[config.mk]
export PLATFORM = ihp-sg13g2
export DESIGN_NAME = round_scorer
export DESIGN_NICKNAME = d
export VERILOG_FILES = /design/src/rtl/tron_pkg.sv /design/src/rtl/round_scorer_crash_edge_det.sv /design/src/rtl/round_scorer.sv
export SDC_FILE = /design/constraint.sdc
export NUM_CORES = 1
export LEC_CHECK = 0
export ABC_AREA = 1
export CAP_MARGIN = 25
export CORE_UTILIZATION = 25
export DETAILED_ROUTE_END_ITERATION = 8
export DONT_BUFFER_PORTS = 1
export PLACE_DENSITY_LB_ADDON = 0.25
export SYNTH_ARGS = -nofsm -noshare
export SYNTH_HDL_FRONTEND = slang
export SYNTH_HIERARCHICAL = 1
export SYNTH_SLANG_ARGS = --single-unit
[constraint.sdc]
create_clock -name Clk -period 1.5 [get_ports Clk]
set_input_delay 0.3 -clock Clk [delete_from_list [all_inputs] [get_ports Clk]]
set_output_delay 0.3 -clock Clk [all_outputs]
set_load 0.01 [all_outputs]
[src/rtl/tron_pkg.sv]
// Shared constants and FSM encoding for the Tron round scorer.
package tron_pkg;

    localparam logic [2:0] GS_MENU  = 3'd0;
    localparam logic [2:0] GS_PAUSE = 3'd1;

    typedef enum logic [1:0] {
        ARM        = 2'd0,
        PLAY       = 2'd1,
        ROUND_END  = 2'd2,
        MATCH_OVER = 2'd3
    } score_state_t;

endpackage

[src/rtl/round_scorer_crash_edge_det.sv]
// Registered rising-edge detector for per-player crash levels.
// Clearing forgets the crash history, so a level still high after a clear
// shows up as a fresh edge.
module crash_edge_det #(
    parameter int WIDTH = 2
) (
    input  logic             clk,
    input  logic             clr,
    input  logic [WIDTH-1:0] lvl,
    output logic [WIDTH-1:0] ev
);

    logic [WIDTH-1:0] prev_d, prev_q;

    // Next history value is simply the current level.
    always_comb begin
        prev_d = lvl;
    end

    // History register with synchronous clear.
    always_ff @(posedge clk) begin
        if (clr) prev_q <= '0;
        else     prev_q <= prev_d;
    end

    assign ev = lvl & ~prev_q;

endmodule

[src/rtl/round_scorer.sv]
// Round/match score keeper for NUM_PLAYERS light-cycles.
// Survivors of each round score one point (saturating at WIN_SCORE);
// an all-crashed round is a draw. reset_round pulses RESET_CYCLES wide
// after every round end, and the winners are latched once anyone hits
// WIN_SCORE.
// Optional: define SCORE_LAST_ROUND_EN to add the last_round_scorers port.
module round_scorer
    import tron_pkg::*;
#(
    parameter int NUM_PLAYERS  = 2,
    parameter int WIN_SCORE    = 3,
    parameter int SCORE_W      = $clog2(WIN_SCORE + 1),
    parameter int RESET_CYCLES = 4
) (
    input  logic                           Clk,
    input  logic                           Reset_Score,
    input  logic [2:0]                     Game_State,
    input  logic [NUM_PLAYERS-1:0]         crash,
    output logic [NUM_PLAYERS*SCORE_W-1:0] score,
    output logic                           reset_round,
    output logic                           draw_round,
    output logic [NUM_PLAYERS-1:0]         win,
`ifdef SCORE_LAST_ROUND_EN
    output logic [NUM_PLAYERS-1:0]         last_round_scorers,
`endif
    output logic                           match_over
);

    localparam int CNT_W = $clog2(RESET_CYCLES + 1);
    localparam logic [SCORE_W-1:0] WIN_VAL  = SCORE_W'(WIN_SCORE);
    localparam logic [CNT_W-1:0]   CNT_LOAD = CNT_W'(RESET_CYCLES);

    logic clear;
    logic [NUM_PLAYERS-1:0] ev;
    logic any_win;

    score_state_t state_d, state_q;
    logic [NUM_PLAYERS-1:0][SCORE_W-1:0] score_d, score_q;
    logic [CNT_W-1:0] cnt_d, cnt_q;
    logic reset_round_d, reset_round_q;
    logic draw_round_d, draw_round_q;
    logic [NUM_PLAYERS-1:0] win_d, win_q;
    logic match_over_d, match_over_q;
`ifdef SCORE_LAST_ROUND_EN
    logic [NUM_PLAYERS-1:0] lrs_d, lrs_q;
`endif

    assign clear = Reset_Score || (Game_State == GS_MENU);

    crash_edge_det #(.WIDTH(NUM_PLAYERS)) u_edge (
        .clk (Clk),
        .clr (clear),
        .lvl (crash),
        .ev  (ev)
    );

    // Does any player currently hold the winning score?
    always_comb begin
        any_win = 1'b0;
        for (int i = 0; i < NUM_PLAYERS; i++)
            if (score_q[i] == WIN_VAL) any_win = 1'b1;
    end

    // Next-state and next-output computation for the scoring FSM.
    always_comb begin
        state_d       = state_q;
        score_d       = score_q;
        cnt_d         = cnt_q;
        reset_round_d = reset_round_q;
        draw_round_d  = 1'b0;
        win_d         = win_q;
        match_over_d  = match_over_q;
`ifdef SCORE_LAST_ROUND_EN
        lrs_d         = lrs_q;
`endif
        case (state_q)
            // Wait for every crash level to drop so stale levels never score.
            ARM: begin
                if (crash == '0) state_d = PLAY;
            end
            PLAY: begin
                if (Game_State != GS_PAUSE && ev != '0) begin
                    if (&crash) begin
                        draw_round_d = 1'b1;
`ifdef SCORE_LAST_ROUND_EN
                        lrs_d = '0;
`endif
                    end else begin
                        for (int i = 0; i < NUM_PLAYERS; i++)
                            if (!crash[i] && score_q[i] != WIN_VAL)
                                score_d[i] = score_q[i] + SCORE_W'(1);
`ifdef SCORE_LAST_ROUND_EN
                        lrs_d = ~crash;
`endif
                    end
                    reset_round_d = 1'b1;
                    cnt_d         = CNT_LOAD;
                    state_d       = ROUND_END;
                end
            end
            // Pulse runs regardless of PAUSE; cnt_q counts remaining high cycles.
            ROUND_END: begin
                if (cnt_q <= CNT_W'(1)) begin
                    reset_round_d = 1'b0;
                    cnt_d         = '0;
                    if (any_win) begin
                        state_d      = MATCH_OVER;
                        match_over_d = 1'b1;
                        for (int i = 0; i < NUM_PLAYERS; i++)
                            win_d[i] = (score_q[i] == WIN_VAL);
                    end else begin
                        state_d = ARM;
                    end
                end else begin
                    cnt_d = cnt_q - CNT_W'(1);
                end
            end
            MATCH_OVER: begin
                state_d = MATCH_OVER;
            end
            default: state_d = ARM;
        endcase
    end

    // State and output registers; a clear wins over everything.
    always_ff @(posedge Clk) begin
        if (clear) begin
            state_q       <= ARM;
            score_q       <= '0;
            cnt_q         <= '0;
            reset_round_q <= 1'b0;
            draw_round_q  <= 1'b0;
            win_q         <= '0;
            match_over_q  <= 1'b0;
`ifdef SCORE_LAST_ROUND_EN
            lrs_q         <= '0;
`endif
        end else begin
            state_q       <= state_d;
            score_q       <= score_d;
            cnt_q         <= cnt_d;
            reset_round_q <= reset_round_d;
            draw_round_q  <= draw_round_d;
            win_q         <= win_d;
            match_over_q  <= match_over_d;
`ifdef SCORE_LAST_ROUND_EN
            lrs_q         <= lrs_d;
`endif
        end
    end

    assign score       = score_q;
    assign reset_round = reset_round_q;
    assign draw_round  = draw_round_q;
    assign win         = win_q;
    assign match_over  = match_over_q;
`ifdef SCORE_LAST_ROUND_EN
    assign last_round_scorers = lrs_q;
`endif

endmodule
==> results of run 1 <==
==> worst reg2reg max path, stage delays in order (launching register included) <==
cell and delay, ns:
dfrbpq_1 0.18, nor2_2 0.06, nor2_1 0.04, inv_1 0.07, nand3_1 0.26, nand2b_1 0.16
nor2_1 0.06, nor2_1 0.04
==> layout by cell type (no fill, tap or decap) <==
| cell | count |
|---|---|
| tiehi | 16 |
| o21ai_1 | 3 |
| inv_1 | 14 |
| inv_2 | 1 |
| nor2_2 | 5 |
| nor2b_1 | 3 |
| nand4_1 | 2 |
| a21oi_1 | 12 |
| nor3_1 | 2 |
| nor4_1 | 1 |
| inv_4 | 3 |
| nand2b_1 | 4 |
| nor2_1 | 11 |
| buf_4 | 5 |
| nand3_1 | 5 |
| dfrbpq_1 | 16 |
| nand2_2 | 1 |
| a21o_1 | 1 |
| buf_1 | 1 |
| nand2_1 | 15 |
==> sequential cells by signal, indices dropped and copies added (netlist names) <==
| signal | count |
|---|---|
| reset_round | 1 |
| draw_round | 1 |
| win | 2 |
| u_edge/prev_q | 2 |
| match_over | 1 |
| score | 4 |
| cnt_q | 3 |
| state_q | 2 |
==> logic make-up (layout without fill, tap and decap cells) <==
| kind of cell | count (synthesis) | in the layout | share of synthesized area, % |
|---|---|---|---|
| other | 2 | 16 | 0.983 |
| AO/OA/AOI/OAI | 16 | 16 | 10.1 |
| AND/OR/NAND/NOR | 49 | 49 | 28.0 |
| buffers and inverters | 18 | 24 | 7.86 |
| flip-flops | 16 | 16 | 53.1 |
==> how the worst min path moves through the flow <==
stage	end	cells past startpoint
2_1_floorplan	cnt_q[0]	1
3_3_place_gp	cnt_q[2]	2
3_5_place_dp	cnt_q[0]	1
4_1_cts	u_edge/prev_q[1]	2
5_1_grt	u_edge/prev_q[0]	2
6_report	u_edge/prev_q[1]	2
==> cells in the mapped netlist <==
| library cell | instances |
|---|---|
| a21oi_1 | 12 |
| o21ai_1 | 3 |
| nand3_1 | 5 |
| inv_2 | 1 |
| nor2b_1 | 3 |
| inv_1 | 14 |
| nand2_2 | 1 |
| nor2_1 | 11 |
| nor3_1 | 2 |
| nor2_2 | 5 |
| nor4_1 | 1 |
| nand2_1 | 15 |
| inv_4 | 3 |
| a21o_1 | 1 |
| nand2b_1 | 4 |
| dfrbpq_1 | 16 |
| nand4_1 | 2 |
| tiehi | 2 |
==> power groups by stage <==
stage / sequential [mW] / combinational [mW] / clock, mW
after floorplan: 0.599 / 0.0335 / 0
after global placement: 0.600 / 0.0410 / 0
after detailed placement: 0.600 / 0.0412 / 0
after CTS: 0.594 / 0.0414 / 0.228
after global routing: 0.594 / 0.0477 / 0.252
final: 0.594 / 0.0416 / 0.218
==> layout make-up <==
class | count | area (sq um) | share of cell area, %
Clock buffer | 5 | 72.6 | 4.38
Timing Repair Buffer | 1 | 7.26 | 0.438
Sequential cell | 16 | 784 | 47.3
Inverter | 18 | 116 | 7.00
Tie cell | 16 | 116 | 7.00
Multi-Input combinational cell | 65 | 562 | 33.9
==> per-layer routing <==
layer / GRT usage [%] / wire (um)
Metal4: 0 / 0
Metal3: 5.19 / 1130
Metal2: 7.82 / 1300
Metal5: 0 / 0
==> per-stage QoR <==
stage / setup slack [ns] / hold WS (ns) / area [sq um] / utilization, % / power, mW
2_1_floorplan: 0.523 / 0.280 / 1580 / - / 0.632
3_3_place_gp: 0.357 / 0.304 / 1590 / 28.9 / 0.641
3_5_place_dp: 0.342 / 0.301 / 1590 / 28.9 / 0.641
4_1_cts: 0.507 / 0.185 / 1660 / 30.3 / 0.863
5_1_grt: 0.346 / 0.174 / 1660 / 30.3 / 0.894
6_report: 0.515 / 0.191 / 1660 / 30.3 / 0.853
==> key figures, run 1 <==
Clock network
  – H-tree lvl count: 2
  – CTS Buf Count: 5
  – CTS resizes: 0
  – Setup Fix Bufs, Post-CTS: 0
  – Worst-path clk slew: 0.04 ns
  – Skew-Pair Late Insertion Delay: 0.18 ns
  – Sink Count: 16
  – # hold bufs at CTS: 0
  – Root Buffer: buf_4
  – Bufs on Longest Clock Path: 2
  – CTS tree: done

Route
  – Vias: 636
  – Drc violations: 0
  – Iteration-0 DRC Markers: 31
  – Avg Vias per Cell: 5.26
  – Post-DRT Antenna Nets: 0
  – Routed len/inst: 20.0 um
  – Total detailed-routing wirelength: 2.43 mm
  – Detailed Routing Iterations Pass 1: 2

Critical path
  – Crit path max-delay family: simple AND/OR/NAND/NOR gates
  – FF-to-FF setup slack: 0.51 ns
  – Max incr delay on CP: 0.26 ns
  – Reg2Reg Depth: 7
  – CP endpoint: score[0]
  – RR Endpoint: score[0]
  – Critical path class: reg2reg
  – Critical Path Source: u_edge/prev_q[0]
  – Cell mode on critical path: nor2_1
  – Critical Path Stages: 7
  – Crit Path Max Fanout: 7
  – Critical Path End Type: register
  – R2r startpoint: u_edge/prev_q[0]
  – Crit path buf inv count: 1
  – Worst path arrival time: 1.06 ns
  – Critical-path top delay cell: nand3_1
  – Worst-path cell chain: nor2_2, nor2_1, inv_1, nand3_1, nand2b_1, nor2_1, nor2_1
  – Worst EP required: 1.57 ns
  – CP Launch Type: register

Synth
  – Mapped Cells: 101
  – Yosys warns: 4
  – Mapped cell area: 0.00148 sq mm
  – Synth area leaders: dfrbpq_1 53%, nand2_1 7.4%, a21oi_1 7.4%
  – Largest area contributor in the synthesized netlist: dfrbpq_1
  – Mean area per synthesized cell: 14.6 sq um
  – Synthesized flop and latch total: 16
  – Seq/Total Area, Yosys: 53.1%
  – Yosys top cell area share: 53.1%
  – Yosys cell types: 18

Power and ir drop
  – Static leakage: 243 nW
  – Peak supply drop: 4.27 mV
  – Clock power frac: 25.5%
  – Comb pwr share: 4.9%
  – Cell area power density: 514 mW/mm^2
  – Internal Dissipation: 0.724 mW
  – Reg power frac: 69.6%
  – Sw frac: 15.1%
  – Sw power: 0.129 mW

Timing
  – Fin. max-slew vios: 0
  – Crit share post-route: 65.7%
  – RSZ-0062 raised after global routing: no
  – Max-fanout violation count: 0
  – Clock Skews: 0.00246 ns
  – Hold Vio Cnt, Final: 0
  – Post-route minimum period: 0.985 ns
  – Maximum clock rate: 1010 MHz
  – Setup_tns: 0 ns
  – Rel. slew slack: 88.6%
  – Worst-margin pin slew: 0.286 ns
  – Final setup violation count: 0

Global route
  – Largest net degree at the start of global routing: 9
  – Tot GR Track Use: 3.17%
  – Vias in the first global route: 674
  – Antenna violations before repair: 0
  – Grt total ovfl: 0
  – First-pass GRT wire length: 4.09 mm

Die
  – # rows: 19
  – Die width: 112 um
  – Num ports: 16
  – Die area: 0.0125 sq mm
  – Tap cells: 0
  – CORE AREA: 0.00548 sq mm
  – Starting density of the core: 26.9%
  – Die Span Y: 112 um

Finish
  – Final nets: 130
  – Diodes inserted: 0
  – Finished Layout Cells: 121
  – Share of layout cells above drive strength 1: 12.4%
  – Fillcell total: 381
  – Syn-to-layout area delta: 12.3%

Placed design
  – Port bufs: 0
  – Routability congestion estimate: 0.471
  – Number of instances in the placed design: 116
  – Dpl hpwl: 1.99 mm

Outcome
  – Run status: complete, no violations

Min path
  – Worst hold path type: in2reg
  – Hold_sp: crash[1]

Job
  – Max cap viols: 0
(Power assumes the default switching activity.)
==> run 2: changes to the inputs <==
==> constraint.sdc (replaced) <==
create_clock -name Clk -period 0.8 [get_ports Clk]
set_input_delay 0.16 -clock Clk [delete_from_list [all_inputs] [get_ports Clk]]
set_output_delay 0.16 -clock Clk [all_outputs]
set_load 0.01 [all_outputs]
==> run 2 against run 1 <==
Net effect:
- the run now ends with negative setup slack unresolved
- flip-flop and latch count unchanged
- register-to-register slack worse by 0.54 ns
- clock skew hardly changed
- via count is 9.1% higher
- combinational power increased to 2.7 times the previous value
- sequential power grew 87%
- clock power rose by 85%
- critical path type unchanged
- worst hold slack lost 0.090 ns
- non-clock buffer count up 17
- sequential share of layout area fell by 4.8 points
==> key figures, run 2 (synthesis gave the netlist of run 1 again) <==
Power and ir drop
  – Clock power frac: 24.8% (was 25.5%)
  – Static leakage: 232 nW (was 243 nW)
  – Total power: 1.63 mW (was 0.853 mW)
  – Sw power: 0.249 mW (was 0.129 mW)
  – Cell area power density: 878 mW/mm^2 (was 514 mW/mm^2)
  – Peak supply drop: 5.04 mV (was 4.27 mV)
  – Sw frac: 15.3% (was 15.1%)
  – Comb pwr share: 6.9% (was 4.9%)
  – Reg power frac: 68.3% (was 69.6%)
  – Internal Dissipation: 1.38 mW (was 0.724 mW)

Route
  – Total detailed-routing wirelength: 2.64 mm (was 2.43 mm)
  – Post-DRT Antenna Nets: 0 (unchanged)
  – Iteration-0 DRC Markers: 19 (was 31)
  – Drc violations: 0 (unchanged)
  – Detailed Routing Iterations Pass 1: 4 (was 2)
  – Routed len/inst: 19.1 um (was 20.0 um)
  – Vias: 694 (was 636)
  – Avg Vias per Cell: 5.03 (was 5.26)

Timing
  – Crit share post-route: 103% (was 65.7%)
  – Setup_tns: -0.0907 ns (was 0 ns)
  – Worst-margin pin slew: 0.161 ns (was 0.286 ns)
  – Worst Hold Slack: 0.101 ns (was 0.191 ns)
  – Maximum clock rate: 1210 MHz (was 1010 MHz)
  – Clock Skews: 0.00271 ns (was 0.00246 ns)
  – Hold Vio Cnt, Final: 0 (unchanged)
  – RSZ-0062 raised after global routing: yes (was no)
  – Post-route minimum period: 0.828 ns (was 0.985 ns)
  – Fin. max-slew vios: 0 (unchanged)
  – Final worst slack: -0.0277 ns (was 0.515 ns)
  – Rel. slew slack: 93.6% (was 88.6%)
  – Max-fanout violation count: 0 (unchanged)
  – Final setup violation count: 7 (was 0)

Clock network
  – CTS Buf Count: 5 (unchanged)
  – Bufs on Longest Clock Path: 2 (unchanged)
  – CTS tree: done (unchanged)
  – H-tree lvl count: 2 (unchanged)
  – Worst-path clk slew: 0.03 ns (was 0.04 ns)
  – Sink Count: 16 (unchanged)
  – Skew-Pair Late Insertion Delay: 0.18 ns (about the same)
  – Root Buffer: buf_4 (unchanged)

Placed design
  – Routability congestion estimate: 0.449 (was 0.471)
  – Port bufs: 0 (unchanged)
  – Dpl ws: -0.0847 ns (was 0.342 ns)
  – Dpl hpwl: 2.15 mm (was 1.99 mm)

Critical path
  – Critical-path top delay cell: dfrbpq_2 (was nand3_1)
  – Cell mode on critical path: nand3_1 (was nor2_1)
  – R2r startpoint: state_q[0] (was u_edge/prev_q[0])
  – CP Launch Type: register (unchanged)
  – Critical path class: reg2reg (unchanged)
  – Critical Path Stages: 6 (was 7)
  – RR Endpoint: cnt_q[1] (was score[0])
  – Worst-path cell chain: inv_4, nor2_2, nand3_1, buf_2, nand3_1, a21oi_1 (was nor2_2, nor2_1, inv_1, nand3_1, nand2b_1, nor2_1, nor2_1)
  – Critical Path Source: state_q[0] (was u_edge/prev_q[0])
  – Worst EP required: 0.86 ns (was 1.57 ns)
  – Worst path arrival time: 0.89 ns (was 1.06 ns)
  – Max incr delay on CP: 0.19 ns (was 0.26 ns)
  – Crit Path Max Fanout: 4 (was 7)
  – FF-to-FF setup slack: -0.03 ns (was 0.51 ns)
  – Reg2Reg Depth: 6 (was 7)
  – Critical Path End Type: register (unchanged)
  – Crit path buf inv count: 2 (was 1)
  – Crit path max-delay family: simple AND/OR/NAND/NOR gates (unchanged)
  – CP endpoint: cnt_q[1] (was score[0])

Global route
  – Tot GR Track Use: 3.33% (was 3.17%)
  – Routing usage on Metal2: 9.02% (was 7.82%)
  – GRT Max-Usage Layer: Metal2 (unchanged)
  – Antenna violations before repair: 0 (unchanged)
  – Grt total ovfl: 0 (unchanged)
  – Global Route Metal3 Usage: 4.84% (was 5.19%)
  – Largest net degree at the start of global routing: 9 (unchanged)
  – Metal4 Resource Use GR: 0% (unchanged)
  – First-pass GRT wire length: 4.23 mm (was 4.09 mm)
  – Vias in the first global route: 685 (was 674)

Finish
  – Largest register FFs: 4 (unchanged)
  – Syn-to-layout area delta: 25.7% (was 12.3%)
  – Share of layout cells above drive strength 1: 24.6% (was 12.4%)
  – Diodes inserted: 0 (unchanged)
  – Most frequent cells in the layout: 16 x tiehi, 14 x dfrbpq_1, 14 x buf_1 (was 16 x dfrbpq_1, 16 x tiehi, 15 x nand2_1)
  – Final nets: 147 (was 130)
  – Commonest non-fill, non-tap cell in the layout: tiehi

Die
  – Num ports: 16 (unchanged)
  – Die Span Y: 112 um (unchanged)
  – CORE AREA: 0.00548 sq mm (unchanged)
  – Tap cells: 0 (unchanged)
  – Die width: 112 um (unchanged)
  – # rows: 19 (unchanged)
  – Starting density of the core: 26.9% (unchanged)
  – Die area: 0.0125 sq mm (unchanged)

Job
  – Max cap viols: 0 (unchanged)

Min path
  – Hold_sp: crash[1] (unchanged)
  – Worst hold path type: in2reg (unchanged)

Outcome
  – Run status: complete, but fails checks (was complete, no violations)
  – Violations in the final reports: negative setup slack
==> run 2: cell types whose count changed in the layout (fill, tap and decap cells not counted), sizes merged <==
cell and change:
buf +17
==> run 2: what timing repair did <==
action	CTS	global route
setup buffers	1	1
setup endpoints to repair	11	13
pin swaps	5	3
hold buffers	0	0
gates resized for setup	8	8
==> run 2: worst register-to-register path, stage delays in order, from the launching register on <==
cell	delay (ns)
dfrbpq_2	0.19
inv_4	0.03
nor2_2	0.07
nand3_1	0.17
buf_2	0.15
nand3_1	0.05
a21oi_1	0.06
==> run 2: worst min-delay path by stage <==
| stage | endpoint | cells past startpoint |
|---|---|---|
| floorplan | u_edge/prev_q[0] | 2 |
| global placement | draw_round | 2 |
| detailed placement | draw_round | 2 |
| global route | draw_round | 2 |
| CTS | draw_round | 2 |
| finish | draw_round | 2 |
==> run 2: area by class of cell <==
| class | count | area [sq um] |
|---|---|---|
| clock buffers | 5 | 72.6 |
| fillers | 365 | 3630 |
| multi-input cells | 65 | 608 |
| repair buffers | 18 | 152 |
| flip-flops and latches | 16 | 787 |
| inverters | 18 | 120 |
| tie cells | 16 | 116 |
==> run 2: power by group through the flow <==
stage / Clock, mW / Combinational [mW] / Sequential, mW
5_1_grt: 0.459 / 0.126 / 1.11
4_1_cts: 0.420 / 0.106 / 1.11
6_report: 0.404 / 0.112 / 1.11
3_3_place_gp: 0 / 0.0971 / 1.12
2_1_floorplan: 0 / 0.0627 / 1.12
3_5_place_dp: 0 / 0.0995 / 1.12
==> run 2: through the flow <==
| step | util, % | area (sq um) | cells |
|---|---|---|---|
| after floorplan | - | 1580 | 115 |
| after global placement | 31.4 | 1720 | 132 |
| after detailed placement | 31.4 | 1720 | 132 |
| after CTS | 33.3 | 1830 | 138 |
| after global routing | 33.9 | 1860 | 138 |
| final | 33.9 | 1860 | 138 |
==> run 2: routing by layer <==
metal   vias up  share of wire (%)  wire length (um)
Metal4        0               0.72                19
Metal2      294                 60              1590
Metal3        8                 39              1030
Metal5        -                  0                 0
Metal1      392                  -                 -
==> run 3: changes to the inputs <==
--- a/config.mk
+++ b/config.mk
@@ -11,6 +11,8 @@
 export DETAILED_ROUTE_END_ITERATION = 8
 export DONT_BUFFER_PORTS = 1
 export PLACE_DENSITY_LB_ADDON = 0.25
+export REMOVE_ABC_BUFFERS = 1
+export SKIP_LAST_GASP = 1
 export SYNTH_ARGS = -nofsm -noshare
 export SYNTH_HDL_FRONTEND = slang
 export SYNTH_HIERARCHICAL = 1
==> run 3 against run 2 <==
Net effect:
- the run still ends with negative setup slack unresolved
- non-clock buffer count up 2
- clock power up 2%
- maximum frequency up 0.63%
- worst hold slack worse by 0.0078 ns
- via count down 0.72%
- setup slack better by 0.0052 ns
- clock-buffer cell count unchanged
- sequential share of layout area down 0.85 points
- highest routed layer unchanged
==> key figures, run 3 (synthesis gave the netlist of run 1 again) <==
Timing
  – Clock Skews: 0.00235 ns (was 0.00271 ns)
  – Worst-margin pin slew: 0.124 ns (was 0.161 ns)
  – Setup_tns: -0.0417 ns (was -0.0907 ns)
  – Crit share post-route: 103% (about the same)
  – Final setup violation count: 3 (was 7)
  – Maximum clock rate: 1220 MHz (was 1210 MHz)
  – RSZ-0062 raised after global routing: yes (unchanged)
  – Post-route minimum period: 0.823 ns (was 0.828 ns)
  – Rel. slew slack: 95.1% (was 93.6%)
  – Worst Hold Slack: 0.0932 ns (was 0.101 ns)
  – Fin. max-slew vios: 0 (unchanged)
  – Hold Vio Cnt, Final: 0 (unchanged)
  – Final worst slack: -0.0225 ns (was -0.0277 ns)
  – Max-fanout violation count: 0 (unchanged)

Critical path
  – Critical Path Source: u_edge/prev_q[0] (was state_q[0])
  – Crit Path Max Fanout: 4 (unchanged)
  – CP endpoint: cnt_q[1] (unchanged)
  – FF-to-FF setup slack: -0.02 ns (was -0.03 ns)
  – R2r startpoint: u_edge/prev_q[0] (was state_q[0])
  – RR Endpoint: cnt_q[1] (unchanged)
  – Reg2Reg Depth: 8 (was 6)
  – Critical path class: reg2reg (unchanged)
  – Worst EP required: 0.86 ns (about the same)
  – Worst path arrival time: 0.89 ns (about the same)
  – CP Launch Type: register (unchanged)
  – Critical Path End Type: register (unchanged)

Finish
  – Syn-to-layout area delta: 28.3% (was 25.7%)
  – Finished Layout Cells: 140 (was 138)
  – Final Util: 34.6% (was 33.9%)
  – Commonest non-fill, non-tap cell in the layout: tiehi (unchanged)
  – Final nets: 149 (was 147)
  – Post-route cell area: 0.00189 sq mm (was 0.00186 sq mm)
  – Largest register FFs: 4 (unchanged)
  – Most frequent cells in the layout: 16 x tiehi, 14 x dfrbpq_1, 14 x buf_1 (unchanged)
  – Share of layout cells above drive strength 1: 25.7% (was 24.6%)
  – Diodes inserted: 0 (unchanged)

Die
  – Die width: 112 um (unchanged)
  – Tap cells: 0 (unchanged)
  – Die Span Y: 112 um (unchanged)
  – Starting density of the core: 26.9% (unchanged)
  – Die area: 0.0125 sq mm (unchanged)
  – Num ports: 16 (unchanged)
  – CORE AREA: 0.00548 sq mm (unchanged)
  – # rows: 19 (unchanged)

Clock network
  – Root Buffer: buf_4 (unchanged)
  – H-tree lvl count: 2 (unchanged)
  – CTS Buf Count: 5 (unchanged)
  – CTS tree: done (unchanged)
  – Bufs on Longest Clock Path: 2 (unchanged)
  – # hold bufs at CTS: 0 (unchanged)
  – Worst-path clk slew: 0.04 ns (was 0.03 ns)
  – Sink Count: 16 (unchanged)
  – Skew-Pair Late Insertion Delay: 0.18 ns (about the same)

Global route
  – Vias in the first global route: 705 (was 685)
  – First-pass GRT wire length: 4.23 mm (unchanged)
  – Antenna violations before repair: 0 (unchanged)
  – Tot GR Track Use: 3.24% (was 3.33%)
  – Grt total ovfl: 0 (unchanged)
  – Largest net degree at the start of global routing: 9 (unchanged)

Placed design
  – Dpl cell area: 0.00174 sq mm (was 0.00172 sq mm)
  – Port bufs: 0 (unchanged)
  – Dpl hpwl: 2.05 mm (was 2.15 mm)
  – Dpl ws: -0.0576 ns (was -0.0847 ns)
  – Number of instances in the placed design: 134 (was 132)
  – Routability congestion estimate: 0.466 (was 0.449)

Route
  – WL Metal4: 28 um (was 19 um)
  – Iteration-0 DRC Markers: 43 (was 19)
  – Routed length on Metal3: 1.07 mm (was 1.03 mm)
  – Routed len/inst: 18.3 um (was 19.1 um)
  – Avg Vias per Cell: 4.92 (was 5.03)
  – Drc violations: 0 (unchanged)
  – Vias: 689 (was 694)
  – Total detailed-routing wirelength: 2.57 mm (was 2.64 mm)
  – Detailed Routing Iterations Pass 1: 3 (was 4)
  – Post-DRT Antenna Nets: 0 (unchanged)
  – Metal2 Wirelength: 1.47 mm (was 1.59 mm)

Power and ir drop
  – Static leakage: 228 nW (was 232 nW)
  – Total power: 1.64 mW (was 1.63 mW)
  – Peak supply drop: 6.61 mV (was 5.04 mV)
  – Cell area power density: 867 mW/mm^2 (was 878 mW/mm^2)

Outcome
  – Violations in the final reports: negative setup slack (unchanged)
  – Run status: complete, but fails checks (unchanged)

Min path
  – Worst hold path type: in2reg (unchanged)

Job
  – Max cap viols: 0 (unchanged)
[run 3: area by class of cell]
class / count / area [sq um]
Clock buffer: 5 / 72.6
Fill cell: 378 / 3590
Inverter: 18 / 120
Multi-Input combinational cell: 65 / 613
Sequential cell: 16 / 787
Tie cell: 16 / 116
Timing Repair Buffer: 20 / 185
[run 3: power breakdown]
group / internal [mW] / switching (mW)
clock network: 0.229 / 0.184
registers: 1.11 / 0.00764
logic: 0.0511 / 0.0645
[run 3: worst min path at each step]
stage,from,to,slack [ns],depth (start not counted)
after floorplan,crash[0],u_edge/prev_q[0],0.24,2
after global placement,crash[1],draw_round,0.28,2
after detailed placement,crash[0],draw_round,0.28,2
after CTS,crash[0],draw_round,0.09,2
after global routing,crash[0],draw_round,0.08,2
final,crash[0],draw_round,0.09,2
[run 3: repair_timing]
item	in CTS	in global routing
endpoints found under the setup margin	9	13
resized for setup	5	14
setup buffers	1	0
pin swaps	5	4
[run 3: layer usage]
layer / global-route usage, % / share of wire (%) / up-vias
Metal1: - / - / 397
Metal2: 8.48 / 57 / 286
Metal4: 0 / 1.1 / 0
Metal3: 4.93 / 42 / 6
Metal5: 0 / 0 / -
[run 3: worst max-delay path: stages (launching register included)]
cell and delay (ns):
dfrbpq_1 0.18, nor2_2 0.06, nor2_2 0.03, inv_2 0.03, nand3_1 0.11, buf_2 0.12, buf_8 0.08, nand3_1 0.04
a21oi_1 0.06
